File: config.mk
export PLATFORM = asap7
export DESIGN_NAME = fetch_stage_flat
export DESIGN_NICKNAME = d
export VERILOG_FILES = /design/src/rtl/fetch_stage_if.sv /design/src/rtl/fetch_stage.sv /design/src/flat_wrapper.sv
export SDC_FILE = /design/constraint.sdc
export NUM_CORES = 1
export LEC_CHECK = 0
export BUFFER_PORTS_ARGS = -buffer_cell BUFx2_ASAP7_75t_R
export CAP_MARGIN = 20
export CORE_MARGIN = 1
export CORE_UTILIZATION = 51
export CORNER = TC
export CTS_CLUSTER_SIZE = 28
export DETAILED_ROUTE_END_ITERATION = 7
export PLACE_DENSITY_LB_ADDON = 0.1
export SETUP_SLACK_MARGIN = 50.0
export SLEW_MARGIN = 25
export SYNTH_ARGS = -nofsm -noshare
export SYNTH_HDL_FRONTEND = slang
export SYNTH_SLANG_ARGS = --single-unit
File: constraint.sdc
# times in ps, capacitances in fF
create_clock -name clk -period 400 [get_ports clk]
set_input_delay 20 -clock clk [delete_from_list [all_inputs] [get_ports clk]]
set_output_delay 20 -clock clk [all_outputs]
set_load 2 [all_outputs]
File: src/rtl/fetch_stage_if.sv
`default_nettype none
// ============================================================================
//  Module   : fetch_stage_if
//  Purpose  : Instruction-memory and decode-side signal bundle of the fetch stage.
//  Revision : 1.0
// ============================================================================
interface fetch_stage_if;
    logic        imem_req;
    logic [31:0] imem_addr;
    logic        imem_ack;
    logic [31:0] imem_rdata;
    logic        instr_valid;
    logic        instr_ready;
    logic [31:0] instr;
    logic [6:0]  op;
    logic [2:0]  funct3;
    logic        funct7;
    logic [31:0] pc;
    logic [31:0] pc_plus4;
    logic        pc_src;
    logic [31:0] pc_target;
    logic        fault;
    logic [31:0] retire_count;

    modport master (
        output imem_req, imem_addr,
        input  imem_ack, imem_rdata,
        output instr_valid,
        input  instr_ready,
        output instr, op, funct3, funct7, pc, pc_plus4,
        input  pc_src, pc_target,
        output fault, retire_count
    );

    modport slave (
        input  imem_req, imem_addr,
        output imem_ack, imem_rdata,
        input  instr_valid,
        output instr_ready,
        input  instr, op, funct3, funct7, pc, pc_plus4,
        output pc_src, pc_target,
        input  fault, retire_count
    );
endinterface
`default_nettype wire

File: src/rtl/fetch_stage.sv
`default_nettype none
// ============================================================================
//  Module   : fetch_stage
//  Purpose  : RV32 instruction fetch: PC, imem req/ack, held instr with valid/ready.
//  Revision : 1.0
// ============================================================================
module fetch_stage #(
    parameter logic [31:0] RESET_PC = 32'h0000_0000
) (
    input  wire logic      clk,
    input  wire logic      rst,
    fetch_stage_if.master  bus
);

    localparam logic [31:0] C_NOP = 32'h0000_0013;

    typedef enum logic [1:0] {
        S_IDLE = 2'd0,
        S_REQ  = 2'd1,
        S_HOLD = 2'd2,
        S_HALT = 2'd3
    } state_t;

    state_t      r_state;
    state_t      w_state_nxt;
    logic [31:0] r_pc;
    logic [31:0] r_instr;
    logic [31:0] r_retire;
    logic        r_fault;

    logic [31:0] w_pc_plus4;
    logic [31:0] w_next_pc;
    logic        w_misaligned;
    logic        w_capture;
    logic        w_accept;
    logic        w_req;
    logic        w_valid;

    always_comb begin
        w_state_nxt  = r_state;
        w_capture    = 1'b0;
        w_accept     = 1'b0;
        w_req        = 1'b0;
        w_valid      = 1'b0;
        w_pc_plus4   = r_pc + 32'd4;
        w_next_pc    = bus.pc_src ? bus.pc_target : w_pc_plus4;
        w_misaligned = |w_next_pc[1:0];
        case (r_state)
            S_IDLE: w_state_nxt = S_REQ;
            S_REQ: begin
                w_req = 1'b1;
                if (bus.imem_ack) begin
                    w_capture   = 1'b1;
                    w_state_nxt = S_HOLD;
                end
            end
            S_HOLD: begin
                w_valid = 1'b1;
                if (bus.instr_ready) begin
                    w_accept    = 1'b1;
                    w_state_nxt = w_misaligned ? S_HALT : S_REQ;
                end
            end
            S_HALT:  w_state_nxt = S_HALT;
            default: w_state_nxt = S_IDLE;
        endcase
    end

    always_ff @(posedge clk) begin
        if (rst) begin
            r_state  <= S_IDLE;
            r_pc     <= RESET_PC;
            r_instr  <= C_NOP;
            r_retire <= 32'd0;
            r_fault  <= 1'b0;
        end else begin
            r_state <= w_state_nxt;
            if (w_capture) begin
                r_instr <= bus.imem_rdata;
            end
            if (w_accept) begin
                r_retire <= r_retire + 32'd1;
                // A misaligned target freezes the PC at the faulting instruction.
                if (w_misaligned) begin
                    r_fault <= 1'b1;
                end else begin
                    r_pc <= w_next_pc;
                end
            end
        end
    end

    assign bus.imem_req     = w_req;
    assign bus.imem_addr    = r_pc;
    assign bus.instr_valid  = w_valid;
    assign bus.instr        = r_instr;
    assign bus.op           = r_instr[6:0];
    assign bus.funct3       = r_instr[14:12];
    assign bus.funct7       = r_instr[30];
    assign bus.pc           = r_pc;
    assign bus.pc_plus4     = w_pc_plus4;
    assign bus.fault        = r_fault;
    assign bus.retire_count = r_retire;

endmodule
`default_nettype wire
File: src/flat_wrapper.sv
// flat-port wrapper written by rule: the top's interface ports become plain ports
module fetch_stage_flat 
#(
    parameter logic [31:0] RESET_PC = 32'h0000_0000
)
  (clk, rst, bus_imem_req, bus_imem_addr, bus_imem_ack, bus_imem_rdata, bus_instr_valid, bus_instr_ready, bus_instr, bus_op, bus_funct3, bus_funct7, bus_pc, bus_pc_plus4, bus_pc_src, bus_pc_target, bus_fault, bus_retire_count);
  fetch_stage_if bus_i ();
  input  wire logic clk;
  input  wire logic rst;
  output wire logic [$bits(bus_i.imem_req)-1:0] bus_imem_req;
  output wire logic [$bits(bus_i.imem_addr)-1:0] bus_imem_addr;
  input wire logic [$bits(bus_i.imem_ack)-1:0] bus_imem_ack;
  input wire logic [$bits(bus_i.imem_rdata)-1:0] bus_imem_rdata;
  output wire logic [$bits(bus_i.instr_valid)-1:0] bus_instr_valid;
  input wire logic [$bits(bus_i.instr_ready)-1:0] bus_instr_ready;
  output wire logic [$bits(bus_i.instr)-1:0] bus_instr;
  output wire logic [$bits(bus_i.op)-1:0] bus_op;
  output wire logic [$bits(bus_i.funct3)-1:0] bus_funct3;
  output wire logic [$bits(bus_i.funct7)-1:0] bus_funct7;
  output wire logic [$bits(bus_i.pc)-1:0] bus_pc;
  output wire logic [$bits(bus_i.pc_plus4)-1:0] bus_pc_plus4;
  input wire logic [$bits(bus_i.pc_src)-1:0] bus_pc_src;
  input wire logic [$bits(bus_i.pc_target)-1:0] bus_pc_target;
  output wire logic [$bits(bus_i.fault)-1:0] bus_fault;
  output wire logic [$bits(bus_i.retire_count)-1:0] bus_retire_count;
  assign bus_imem_req = bus_i.imem_req;
  assign bus_imem_addr = bus_i.imem_addr;
  assign bus_i.imem_ack = bus_imem_ack;
  assign bus_i.imem_rdata = bus_imem_rdata;
  assign bus_instr_valid = bus_i.instr_valid;
  assign bus_i.instr_ready = bus_instr_ready;
  assign bus_instr = bus_i.instr;
  assign bus_op = bus_i.op;
  assign bus_funct3 = bus_i.funct3;
  assign bus_funct7 = bus_i.funct7;
  assign bus_pc = bus_i.pc;
  assign bus_pc_plus4 = bus_i.pc_plus4;
  assign bus_i.pc_src = bus_pc_src;
  assign bus_i.pc_target = bus_pc_target;
  assign bus_fault = bus_i.fault;
  assign bus_retire_count = bus_i.retire_count;
  fetch_stage #(.RESET_PC(RESET_PC)) u_core (.clk(clk), .rst(rst), .bus(bus_i));
endmodule
File: asap7_excerpts/config.mk
# Some lines of asap7/config.mk
# The design's config.mk overrides what is set with ?=.
export DONT_USE_CELLS          = *x1p*_ASAP7* *xp*_ASAP7*
export DONT_USE_CELLS          += SDF* ICG*
export PLACE_DENSITY ?= 0.60
export MIN_ROUTING_LAYER       ?= M2
export MIN_CLK_ROUTING_LAYER   ?= M4
export MAX_ROUTING_LAYER       ?= M7
File: asap7_excerpts/tech.lef
# Some lines of asap7/lef/asap7_tech_1x_201209.lef
LAYER M2
  TYPE ROUTING ;
  DIRECTION HORIZONTAL ;
  WIDTH 0.018 ;
  PITCH 0.045 0.036 ;
END M2
LAYER M3
  TYPE ROUTING ;
  DIRECTION VERTICAL ;
  PITCH 0.036 ;
  WIDTH 0.018 ;
END M3
LAYER M4
  TYPE ROUTING ;
  DIRECTION HORIZONTAL ;
  PITCH 0.048 ;
  WIDTH 0.024 ;
END M4
LAYER M5
  TYPE ROUTING ;
  DIRECTION VERTICAL ;
  PITCH 0.048 ;
  WIDTH 0.024 ;
END M5
LAYER M6
  TYPE ROUTING ;
  DIRECTION HORIZONTAL ;
  PITCH 0.064 ;
  WIDTH 0.032 ;
END M6
LAYER M7
  TYPE ROUTING ;
  DIRECTION VERTICAL ;
  PITCH 0.064 ;
  WIDTH 0.032 ;
  TYPE ROUTING ;
  DIRECTION VERTICAL ;
END M7
# Some lines of asap7/lef/asap7sc7p5t_28_R_1x_220121a.lef
SITE asap7sc7p5t
  CLASS CORE ;
  SIZE 0.054 BY 0.270 ;
END asap7sc7p5t
File: asap7_excerpts/setRC.tcl
# Some lines of asap7/setRC.tcl
# Resistance in kohm and capacitance in fF, per um of wire. Final timing uses extracted values instead.
set_layer_rc -layer M2 -resistance 4.62311E-02 -capacitance 1.84542E-01
set_layer_rc -layer M3 -resistance 3.63251E-02 -capacitance 1.53955E-01
set_layer_rc -layer M4 -resistance 2.03083E-02 -capacitance 1.89434E-01
set_layer_rc -layer M5 -resistance 1.93005E-02 -capacitance 1.71593E-01
set_layer_rc -layer M6 -resistance 1.18619E-02 -capacitance 1.76146E-01
set_layer_rc -layer M7 -resistance 1.25311E-02 -capacitance 1.47030E-01
set_wire_rc -signal -resistance 3.23151E-02 -capacitance 1.73323E-01
set_wire_rc -clock -resistance 5.13971E-02 -capacitance 1.44549E-01
File: asap7_excerpts/cells.lib
/* An excerpt, not the whole library; the values are those that the flow read. It holds, for a
   selection of cell families, the type with the most instances after synthesis of the first run. It
   also covers part of the worst setup path after layout of the first run. Delay tables are given
   for some arcs of that path, cut to the rows and columns near its slews and loads. Of an arc's
   conditions, only those that set its delay on the path are kept. The other tables are samples, cut
   to their first index points. Units and nominal conditions, the same in each file, are given once.
   Other cells, attributes and tables are omitted. */
/* asap7/lib/NLDM/asap7sc7p5t_AO_RVT_TT_nldm_211120.lib.gz */
library (asap7sc7p5t_AO_RVT_TT_nldm_211120) {
  delay_model : table_lookup;
  capacitive_load_unit (1,ff);
  leakage_power_unit : "1pW";
  time_unit : "1ps";
  voltage_unit : "1V";
  nom_temperature : 25;
  nom_voltage : 0.7;
  operating_conditions (PVT_0P7V_25C) {
    process : 1;
    temperature : 25;
    voltage : 0.7;
  }
  cell (AO21x1_ASAP7_75t_R) {
    area : 0.08748;
    leakage_power () {
      value : 121.333;
    }
    pin (Y) {
      direction : output;
      function : "(A1 * A2) + (B)";
      max_capacitance : 46.08;
    }
    pin (A1) {
      direction : input;
      capacitance : 0.556025;
    }
    pin (A2) {
      direction : input;
      capacitance : 0.57002;
    }
    pin (B) {
      direction : input;
      capacitance : 0.570737;
    }
  }
}
/* asap7/lib/NLDM/asap7sc7p5t_INVBUF_RVT_TT_nldm_220122.lib.gz */
library (asap7sc7p5t_INVBUF_RVT_TT_nldm_211120) {
  lu_table_template (delay_template_7x7_x1) {
    variable_1 : input_net_transition;
    variable_2 : total_output_net_capacitance;
  }
  cell (BUFx2_ASAP7_75t_R) {
    area : 0.0729;
    leakage_power () {
      value : 136.426;
    }
    pin (Y) {
      direction : output;
      function : "A";
      max_capacitance : 92.16;
    }
    pin (A) {
      direction : input;
      capacitance : 0.534279;
    }
  }
  cell (BUFx6f_ASAP7_75t_R) {
    area : 0.1458;
    pin (Y) {
      direction : output;
      function : "A";
      max_capacitance : 184.32;
      timing () {
        related_pin : "A";
        timing_sense : positive_unate;
        timing_type : combinational;
        cell_rise (delay_template_7x7_x1) {
          index_1 ("10, 20");
          index_2 ("2.88, 5.76, 11.52");
          values ( \
            "16.4199, 18.8364, 23.095", \
            "19.7255, 22.1322, 26.3731" \
          );
        }
      }
    }
    pin (A) {
      direction : input;
      capacitance : 1.20287;
    }
  }
  cell (INVx1_ASAP7_75t_R) {
    area : 0.04374;
    leakage_power () {
      value : 51.1588;
    }
    pin (Y) {
      direction : output;
      function : "!A";
      max_capacitance : 46.08;
    }
    pin (A) {
      direction : input;
      capacitance : 0.619928;
    }
  }
}
/* asap7/lib/NLDM/asap7sc7p5t_SEQ_RVT_TT_nldm_220123.lib */
library (asap7sc7p5t_SEQ_RVT_TT_nldm_220123) {
  lu_table_template (delay_template_7x7) {
    variable_1 : input_net_transition;
    variable_2 : total_output_net_capacitance;
  }
  power_lut_template (passive_power_template_7x1) {
    variable_1 : input_transition_time;
  }
  cell (DFFHQNx1_ASAP7_75t_R) {
    area : 0.2916;
    leakage_power () {
      value : 229.737;
    }
    pin (QN) {
      direction : output;
      function : "IQN";
      max_capacitance : 46.08;
    }
    pin (CLK) {
      direction : input;
      capacitance : 0.474736;
      internal_power () {
        when : "(!D * !QN)";
        fall_power (passive_power_template_7x1) {
          index_1 ("5, 10");
          values ( \
            "0.573837, 0.570405" \
          );
        }
      }
    }
    pin (D) {
      direction : input;
      capacitance : 0.558822;
    }
    ff (IQN,IQNN) {
      clocked_on : "CLK";
      next_state : "!D";
    }
  }
  cell (DFFHQNx2_ASAP7_75t_R) {
    area : 0.30618;
    pin (QN) {
      direction : output;
      function : "IQN";
      max_capacitance : 92.16;
      timing () {
        related_pin : "CLK";
        timing_sense : non_unate;
        timing_type : rising_edge;
        cell_fall (delay_template_7x7) {
          index_1 ("20, 40");
          index_2 ("1.44, 2.88, 5.76");
          values ( \
            "62.0202, 68.0518, 77.445", \
            "67.6857, 73.7106, 83.1076" \
          );
        }
      }
    }
    pin (CLK) {
      direction : input;
      capacitance : 0.474859;
    }
    pin (D) {
      direction : input;
      capacitance : 0.559029;
    }
    ff (IQN,IQNN) {
      clocked_on : "CLK";
      next_state : "!D";
    }
  }
}
/* asap7/lib/NLDM/asap7sc7p5t_SIMPLE_RVT_TT_nldm_211120.lib.gz */
library (asap7sc7p5t_SIMPLE_RVT_TT_nldm_211120) {
  lu_table_template (delay_template_7x7_x1) {
    variable_1 : input_net_transition;
    variable_2 : total_output_net_capacitance;
  }
  cell (OR3x1_ASAP7_75t_R) {
    area : 0.08748;
    pin (Y) {
      direction : output;
      function : "(A) + (B) + (C)";
      max_capacitance : 46.08;
      timing () {
        related_pin : "C";
        timing_sense : positive_unate;
        timing_type : combinational;
        cell_fall (delay_template_7x7_x1) {
          index_1 ("20, 40, 80");
          index_2 ("0.72, 1.44");
          values ( \
            "31.1625, 34.7543", \
            "34.8504, 38.4776", \
            "40.131, 43.9123" \
          );
        }
      }
    }
    pin (A) {
      direction : input;
      capacitance : 0.591509;
    }
    pin (B) {
      direction : input;
      capacitance : 0.553062;
    }
    pin (C) {
      direction : input;
      capacitance : 0.553348;
    }
  }
  cell (OR5x1_ASAP7_75t_R) {
    area : 0.11664;
    pin (Y) {
      direction : output;
      function : "(A) + (B) + (C) + (D) + (E)";
      max_capacitance : 46.08;
      timing () {
        related_pin : "E";
        timing_sense : positive_unate;
        timing_type : combinational;
        cell_fall (delay_template_7x7_x1) {
          index_1 ("20, 40");
          index_2 ("0.72, 1.44");
          values ( \
            "48.4148, 52.9409", \
            "51.6454, 56.1852" \
          );
        }
      }
    }
    pin (A) {
      direction : input;
      capacitance : 0.516661;
    }
    pin (B) {
      direction : input;
      capacitance : 0.469667;
    }
    pin (C) {
      direction : input;
      capacitance : 0.468006;
    }
    pin (D) {
      direction : input;
      capacitance : 0.468636;
    }
    pin (E) {
      direction : input;
      capacitance : 0.505944;
    }
  }
  cell (XNOR2x2_ASAP7_75t_R) {
    area : 0.16038;
    pin (Y) {
      direction : output;
      function : "(A * B) + (!A * !B)";
      max_capacitance : 92.16;
      timing () {
        related_pin : "A";
        timing_sense : negative_unate;
        timing_type : combinational;
        when : "!B";
        cell_rise (delay_template_7x7_x1) {
          index_1 ("20, 40");
          index_2 ("1.44, 2.88, 5.76");
          values ( \
            "32.8098, 36.1155, 42.1273", \
            "36.9053, 40.2208, 46.2383" \
          );
        }
      }
    }
    pin (A) {
      direction : input;
      capacitance : 0.972655;
    }
    pin (B) {
      direction : input;
      capacitance : 0.940348;
    }
  }
}
=== Cells and area after synthesis of the first run, for the excerpt's cell types ===
{| class="wikitable"
|+ Instances and area
! library cell !! number !! area of all instances (um^2)
|-
| INVx1 || 103 || 4.505
|-
| DFFHQNx1 || 99 || 28.868
|-
| BUFx2 || 88 || 6.415
|-
| AO21x1 || 65 || 5.686
|-
| OR3x1 || 44 || 3.849
|-
| XNOR2x2 || 28 || 4.491
|-
| OR5x1 || 15 || 1.750
|-
| BUFx6f || 2 || 0.292
|-
| other types (23) || 260 || 27.615
|-
| total || 704 || 83.470
|}

=== Cell delays on the worst setup path of the routed design of the first run ===
Loads are pin plus wire capacitance. Wire resistance can move a delay away from a plain table lookup.

* Path kind: reg-to-output
* Clock arrival at the launching flip-flop: 67.8 ps

{| class="wikitable"
|+ Arc by arc
! library cell !! pins !! edge in and out !! wire delay to the input (ps) !! input transition (ps) !! fanout !! load capacitance (fF) !! arc delay (ps)
|-
| DFFHQNx2 || CLK->QN || rise->fall || 0.0 || 30.5 || 2 || 1.66 || 65.8
|-
| OR4x1 || B->Y || fall->fall || 0.2 || 24.4 || 2 || 1.60 || 43.3
|-
| OR5x1 || E->Y || fall->fall || 0.2 || 20.6 || 2 || 1.31 || 52.2
|-
| OR3x1 || C->Y || fall->fall || 0.1 || 20.7 || 2 || 1.40 || 34.6
|-
| OR3x1 || A->Y || fall->fall || 0.1 || 17.5 || 2 || 1.95 || 34.5
|-
| XNOR2x2 || A->Y || fall->rise || 0.2 || 21.3 || 1 || 1.59 || 33.3
|-
| BUFx6f || A->Y || rise->rise || 0.3 || 13.5 || 1 || 2.41 || 17.1
|}

* Arrival: 350.1 ps
* Required time: 380.0 ps
* Path slack: 29.9 ps

==> results.toml, run 1 <==
[run_status]
status = "finished, final reports clean"

[global_routing]
grt_pass1_wl_microns = 3350
grt_pass1_vias = 7349
grt_usage = 0.118
grt_max_degree = 47
grt.overflow.total = 0

[cts]
cts_made_buffers = 9
clk_pin_slew_ps = 31
cts_tree = "built"
clock_path_buffers = 2
htree_levels = 3
cts_root_buffer = "BUFx4"
cts.sinks = 99
worstSkewPairLatency_ps = 68

[floorplanning]
die_height_microns = 14.8
floorplan.initialDensity = 0.516
die_w_microns = 14.8
design.die.area_sq_um = 219
rows = 47
ios = 243
core_sq_um = 162

[power]
leakage_nw = 123
irDropWorstVdd_uv = 2450
power_density_mw_per_mm2 = 5650

[drt]
dr_wl_m3_microns = 1140
vias_per_cell = 6.88
wl_m4_microns = 233
wl_m2_microns = 721
drcViolationCount = 0
drt_iter0_drc = 165
avgRoutedWirePerCell_microns = 1.97
vias = 7696
ant_nets = 0
drt-total-wl_microns = 2200
drt_pass1_iterations = 4

[worst_setup_path]
crit_fanout = 2
required_ps = 380
critPathKind = "reg2out"
end_kind = "output pin"
worst_ep_arrival_time_ps = 350
setup.worst_path.start_class = "flip-flop"

[layout]
drive_gt1_frac = 0.554
syn_to_final_growth_pct = 35.5
layout.cells.non_filler = 1119
diodes = 0
layout_common_cells = "BUFx2, INVx1, DFFHQNx1, AO21x1, BUFx3"
final_common_cell = "BUFx2"
finalNetCount = 1089

[timing]
fin_crit_sh = 0.925
slew_headroom = 0.559
rsz0062_at_grt = "yes"
fin_crit_ps = 370
tightest_slew_ps = 141
final-hold-violation-count = 0
drv_slew = 0
setup_tns_ps = 0
skew_ps = 5.14
clock.fmax_ghz = 2.70
setup_violations = 0

[synthesis]
yosysSeqAreaShare = 0.346
synth_comb_area_leader = "compound AO/OA/AOI/OAI gates"
ys_seq_elements = 99
synthAdderAreaFrac = 0
synth.distinct_cells = 31
synth_simple_gate_area_frac = 0.231
synthXorXnorAreaFrac = 0.0557
syn_nets = 773
ys_warn_count = 1
syn_inst = 704
syn-cell-area_sq_um = 83.5
avgSynthCellArea_sq_um = 0.119
synth_compound_area_frac = 0.234

[place]
io_buffers = 242
place_congestion = 0.552
dp_cells = 965
hpwl_microns = 1530

[job]
cap_violations = 0

[worst_hold_path]
hp-class = "in2reg"
[stage by stage]
stage / power (mW) / util / hold WS, ps / setup slack, ps / area [sq um]
6_report: 0.640 / 0.700 / 3.62 / 29.9 / 113
4_1_cts: 0.641 / 0.686 / 0.464 / 28.3 / 111
3_3_place_gp: 0.422 / 0.609 / 53.4 / 56.3 / 98.5
3_5_place_dp: 0.423 / 0.609 / 53.7 / 48.6 / 98.5
5_1_grt: 0.655 / 0.700 / 1.37 / 21.1 / 113
2_1_floorplan: 0.393 / - / 34.2 / 76.0 / 83.5
[synth_stat cells (all sizes together)]
library cell  number  area share
INV              103       0.054
DFFHQN            99        0.35
BUF               90       0.080
AO21              65       0.068
OA211             44       0.061
OR3               44       0.046
AND2              28       0.029
XNOR2             28       0.054
NAND2             26       0.027
AND3              25       0.027
OR4               23       0.028
OR2               20       0.021
OA21              19       0.023
OAI21             17       0.024
AOI21             16       0.022
OR5               15       0.021
NOR2              14       0.015
AOI221             6       0.015
NOR3               4      0.0077
AND4               3      0.0037
AND5               3      0.0042
AO221              3      0.0052
AO32               3      0.0042
AOI211             2      0.0042
AOI22              2      0.0035
AO211              1      0.0028
XOR2               1      0.0019
[worst max-delay path: stages (launching register included)]
cell and delay [ps]:
DFFHQNx2 66, OR4x1 43, OR5x1 52, OR3x1 35, OR3x1 35, XNOR2x2 33
BUFx6f 17
[power breakdown]
group / total [mW] / internal (mW) / switching [mW]
clock: 0.210 / 0.107 / 0.103
combinational: 0.120 / 0.0623 / 0.0581
sequential: 0.309 / 0.305 / 0.00425
total: 0.640 / 0.474 / 0.165
[kinds of logic (layout without fill, tap and decap cells)]
group | Yosys count | in the layout
buffers and inverters | 193 | 513
XOR/XNOR | 29 | 29
AND/OR/NAND/NOR | 205 | 206
AO/OA/AOI/OAI | 178 | 178
flip-flops | 99 | 99
[routing by layer]
metal / part of all wire / up-vias / global-route usage
M5: 0.048 / 0 / 0.0334
M7: 0 / - / 0
M3: 0.52 / 539 / 0.257
M6: 0 / 0 / 0
M4: 0.11 / 149 / 0.0484
M2: 0.33 / 4022 / 0.232
M1: - / 2986 / -
[flip-flops by register name, summed over array words and instances, names as in the netlist]
signal and flops:
u_core.bus.fault 1, u_core.bus.retire_count 32, u_core.r_state 2, u_core.bus.instr 32, u_core.bus.imem_addr 32
[path summary, 6_finish.rpt]
path | from | to | slack [ps] | cells after the start
worst max-delay path | u_core.bus.imem_addr[24] | bus_pc_plus4[31] | 30 | 6
worst min-delay path | bus_pc_target[7] | u_core.bus.imem_addr[7] | 4 | 5
worst max register to register | u_core.bus.retire_count[8] | u_core.bus.retire_count[27] | 60 | 5
worst min register to register | u_core.bus.fault | u_core.bus.fault | 53 | 1
[timing repair]
action / CTS / global route
cloned: 0 / 1
pin swaps: 14 / 23
hold buffers: 92 / 1
endpoints found under the hold margin: 58 / 1
setup buffers: 29 / 15
resized for setup: 21 / 24
endpoints found under the setup margin: 22 / 22
[area by class of cell]
| cell class | instances | area, sq um |
|---|---|---|
| clock buffers | 13 | 2.07 |
| clock inverters | 3 | 0.262 |
| fillers | 838 | 48.6 |
| inverters | 103 | 4.52 |
| multi-input cells | 413 | 43.9 |
| flip-flops and latches | 99 | 28.9 |
| well taps | 94 | 2.74 |
| repair buffers | 394 | 30.7 |
No activity file was read; power rests on OpenSTA's default activity.
==> run 2, diff against run 1 <==
HOLD_SLACK_MARGIN = 5.0   (was unset)
==> results.toml, run 2 (same netlist as run 1, synthesis figures left out) <==
[run_status]
status = "finished, final reports clean"

[layout]
layout_common_cells = "BUFx2, INVx1, DFFHQNx1, AO21x1, BUFx3"
final_common_cell = "BUFx2"
drive_gt1_frac = 0.561
fillers = 834
layout.cells.non_filler = 1134
syn_to_final_growth_pct = 36.9
finalNetCount = 1104
diodes = 0

[global_routing]
grt_max_degree = 47
grt_pass1_vias = 7399
grt_usage = 0.118
grt.overflow.total = 0
grt_pass1_wl_microns = 3370

[power]
p_clk_frac = 0.327
pwr-share-comb = 0.191
power_density_mw_per_mm2 = 5630
power.switching_mw = 0.166
leakage_nw = 124
switching_share = 0.259
p_int_mw = 0.476
power_frac_seq = 0.481
irDropWorstVdd_uv = 2450
p_total_mw = 0.643

[worst_setup_path]
reg2reg_depth = 5
worst_path_most_repeated_cell = "OR3x1"
worst_ep_arrival_time_ps = 350
required_ps = 380
slowest_stage = "DFFHQNx2"
crit_chain = "OR4x1, OR5x1, OR3x1, OR3x1, XNOR2x2, BUFx6f"
r2r_slack_ps = 59
end_kind = "output pin"
critPathKind = "reg2out"
slowest_delay_ps = 66
setup.worst_path.start_class = "flip-flop"
crit_fanout = 2

[drt]
drcViolationCount = 0
avgRoutedWirePerCell_microns = 1.97
drt-total-wl_microns = 2230
vias_per_cell = 6.83
vias = 7743
ant_nets = 0
drt_iter0_drc = 150
drt_pass1_iterations = 6

[place]
io_buffers = 242
hpwl_microns = 1530
dp_slack_ps = 48.6
place_congestion = 0.552
dp_cells = 965

[timing]
setup_tns_ps = 0
clock.fmax_ghz = 2.70
final-hold-violation-count = 0
fin_crit_ps = 370
fin_crit_sh = 0.925
tightest_slew_ps = 141
skew_ps = 5.09
setup_ws_ps = 29.8
setup_violations = 0
drv_slew = 0
rsz0062_at_grt = "yes"
slew_headroom = 0.559

[floorplanning]
rows = 47
die_height_microns = 14.8
ios = 243
design.die.area_sq_um = 219
die_w_microns = 14.8
floorplan.initialDensity = 0.516
core_sq_um = 162

[cts]
worstSkewPairLatency_ps = 68
clock_path_buffers = 2
cts.sinks = 99
clk_pin_slew_ps = 30
cts_made_buffers = 9
cts_tree = "built"
htree_levels = 3
cts_root_buffer = "BUFx4"

[job]
cap_violations = 0

[worst_hold_path]
hp-class = "in2reg"
min_path_cells = 4
run 2: cell types whose count changed in the layout (fill, tap and decap cells not counted), sizes merged:
cell / change
BUF: +15
run 2: repair_timing:
action	4_1_cts	5_1_grt
endpoints found under the hold margin	61	3
setup buffers	29	15
gates resized for setup	21	24
pin swaps	14	23
hold buffers	105	3
gates cloned	0	1
setup endpoints to repair	22	22
run 2: power groups by stage:
stage	logic, mW	clock network [mW]	registers, mW
6_report	0.123	0.210	0.309
5_1_grt	0.128	0.219	0.310
4_1_cts	0.121	0.212	0.309
3_5_place_dp	0.0998	0	0.323
3_3_place_gp	0.0992	0	0.323
2_1_floorplan	0.0704	0	0.323
run 2: per-stage QoR:
stage / hold WS (ps) / area (sq um) / utilization
2_1_floorplan: 34.2 / 83.5 / -
3_3_place_gp: 53.4 / 98.5 / 0.609
3_5_place_dp: 53.7 / 98.5 / 0.609
4_1_cts: 5.08 / 112 / 0.691
5_1_grt: 5.05 / 114 / 0.706
6_report: 7.91 / 114 / 0.706
run 2: area by class of cell:
type	count	area, sq um	area share
clock inverter	3	0.262	0.00230
sequential	99	28.9	0.253
tap	94	2.74	0.0240
timing repair buffer	409	31.8	0.278
inverter	103	4.52	0.0396
multi-input combinational	413	43.9	0.385
clock buffer	13	2.07	0.0181
run 2: worst paths after layout:
check | from | endpoint
max reg2reg | u_core.bus.retire_count[8] | u_core.bus.retire_count[27]
max | u_core.bus.imem_addr[24] | bus_pc_plus4[31]
min reg2reg | u_core.bus.fault | u_core.bus.fault
min | bus_pc_target[27] | u_core.bus.imem_addr[27]
run 2: worst max-delay path: cells and delay by family, from the launching register on:
family / cells / cell delay, ps
simple gates: 4 / 166
buf+inv: 1 / 17
flops: 1 / 66
xor+xnor: 1 / 33
run 2: layer usage:
metal,share of wire,up-vias,wire length [microns],GRT usage
M1,-,3016,-,-
M2,0.32,4022,716,0.233
M3,0.52,559,1160,0.259
M4,0.11,146,247,0.0482
M5,0.048,0,106,0.0332
M6,0,0,0,0
M7,0,-,0,0
==> run 3, diff against run 2 <==
CORE_UTILIZATION = 35   (was 51)
==> results.toml, run 3 (same netlist as run 1, synthesis figures left out) <==
[worst_setup_path]
end_kind = "output pin"
critPathLaunch = "u_core.bus.imem_addr[17]"
crit_chain = "OR2x2, OR5x1, NOR3x1, AND2x2, XNOR2x2, BUFx2"
setup.worst_path.start_class = "flip-flop"
crit_end = "bus_pc_plus4[30]"
critPathKind = "reg2out"
r2r_slack_ps = 56
worst_ep_arrival_time_ps = 352
required_ps = 380
crit_fanout = 6
slowest_stage = "DFFHQNx1"
reg2reg_from = "u_core.bus.retire_count[0]"
slowest_delay_ps = 69
reg2reg_depth = 6
reg2reg_to = "u_core.bus.retire_count[12]"

[timing]
clock.fmax_ghz = 2.69
fin_crit_ps = 372
drv_slew = 0
final-hold-violation-count = 0
slew_headroom = 0.526
setup_ws_ps = 28.2
skew_ps = 5.08
rsz0062_at_grt = "yes"
setup_violations = 0
setup_tns_ps = 0
tightest_slew_ps = 152
fin_crit_sh = 0.929

[power]
irDropWorstVdd_uv = 1660
power_density_mw_per_mm2 = 5740
leakage_nw = 120

[place]
dp_slack_ps = 50.1
io_buffers = 242
hpwl_microns = 1690
place_congestion = 0.534

[cts]
clock_path_buffers = 2
cts_root_buffer = "BUFx4"
cts.sinks = 99
worstSkewPairLatency_ps = 68
cts_made_buffers = 9
cts_tree = "built"
clk_pin_slew_ps = 31
htree_levels = 3

[global_routing]
grt_max_degree = 47
grt.overflow.total = 0
grt_pass1_vias = 7420
grt_pass1_wl_microns = 3600
grt_usage = 0.0911

[worst_hold_path]
hp-class = "in2reg"

[floorplanning]
design.die.area_sq_um = 304
rows = 56
die_w_microns = 17.4
die_height_microns = 17.4
core_sq_um = 233
ios = 243
floorplan.initialDensity = 0.359

[drt]
drt_iter0_drc = 116
vias_per_cell = 6.64
wl_m4_microns = 213
drt_pass1_iterations = 4
drt-total-wl_microns = 2340
ant_nets = 0
drcViolationCount = 0
wl_m2_microns = 854
avgRoutedWirePerCell_microns = 2.06
vias = 7551
dr_wl_m3_microns = 1150

[layout]
final_common_cell = "BUFx2"
syn_to_final_growth_pct = 35.5
finalNetCount = 1090
diodes = 0
layout_common_cells = "BUFx2, INVx1, DFFHQNx1, AO21x1, BUFx3"
drive_gt1_frac = 0.555
fin_util = 0.486

[run_status]
status = "finished, final reports clean"

[job]
cap_violations = 0
[run 3: cell count changes in the layout (fill, tap and decap cells not counted), moves of 3 or more]
cell / change
BUFx3: -13
BUFx6f: -8
BUFx2: +6
BUFx4f: +3
[run 3: stage by stage]
stage | instances | power, mW | hold slack, ps | cell area, sq um
detailed placement | 983 | 0.425 | 54.1 | 99.0
CTS | 1127 | 0.652 | 5.20 | 111
finish | 1138 | 0.649 | 8.09 | 113
global route | 1138 | 0.667 | 5.45 | 113
floorplan | 704 | 0.393 | 34.2 | 83.5
global placement | 983 | 0.424 | 53.5 | 99.0
[run 3: power breakdown]
group | internal [mW] | switching, mW
Combinational | 0.0640 | 0.0587
Sequential | 0.305 | 0.00415
Clock | 0.111 | 0.106
Total | 0.480 | 0.169
[run 3: layout make-up]
class                      count  area [sq um]
multi-input combinational    412          43.9
fill                        1249           120
sequential                    99          28.9
tap                          112          3.27
clock inverter                 2         0.219
clock buffer                  14          2.19
timing repair buffer         396          30.2
inverter                     103          4.52
[run 3: worst min path at each step]
stage | depth (start not counted) | slack, ps | start | endpoint
CTS | 4 | 5 | bus_imem_rdata[4] | u_core.bus.instr[4]
global placement | 3 | 54 | bus_pc_target[26] | u_core.bus.imem_addr[26]
finish | 3 | 8 | bus_imem_ack | u_core.r_state[0]
floorplan | 2 | 34 | bus_pc_target[24] | u_core.bus.imem_addr[24]
global route | 4 | 5 | bus_pc_target[28] | u_core.bus.imem_addr[28]
detailed placement | 3 | 54 | bus_pc_target[20] | u_core.bus.imem_addr[20]
[run 3: what timing repair did]
item / CTS / global route
setup endpoints to repair: 20 / 24
gates resized for setup: 9 / 20
setup buffers: 22 / 9
hold buffers: 106 / 2
endpoints found under the hold margin: 60 / 2
pin swaps: 9 / 14
[run 3: metal layers]
layer | share of wire | vias up | track usage
M3 | 0.49 | 484 | 0.189
M6 | 0 | 0 | 0
M2 | 0.36 | 3925 | 0.188
M1 | - | 2985 | -
M5 | 0.055 | 0 | 0.0312
M7 | 0 | - | 0
M4 | 0.091 | 157 | 0.0349
[run 3: worst max-delay path, delay by kind of cell, from the launching register on]
family	cells	cell delay, ps
buffers and inverters	1	22
and+or+nand+nor	4	157
DFF	1	69
xor gates and xnor gates	1	34
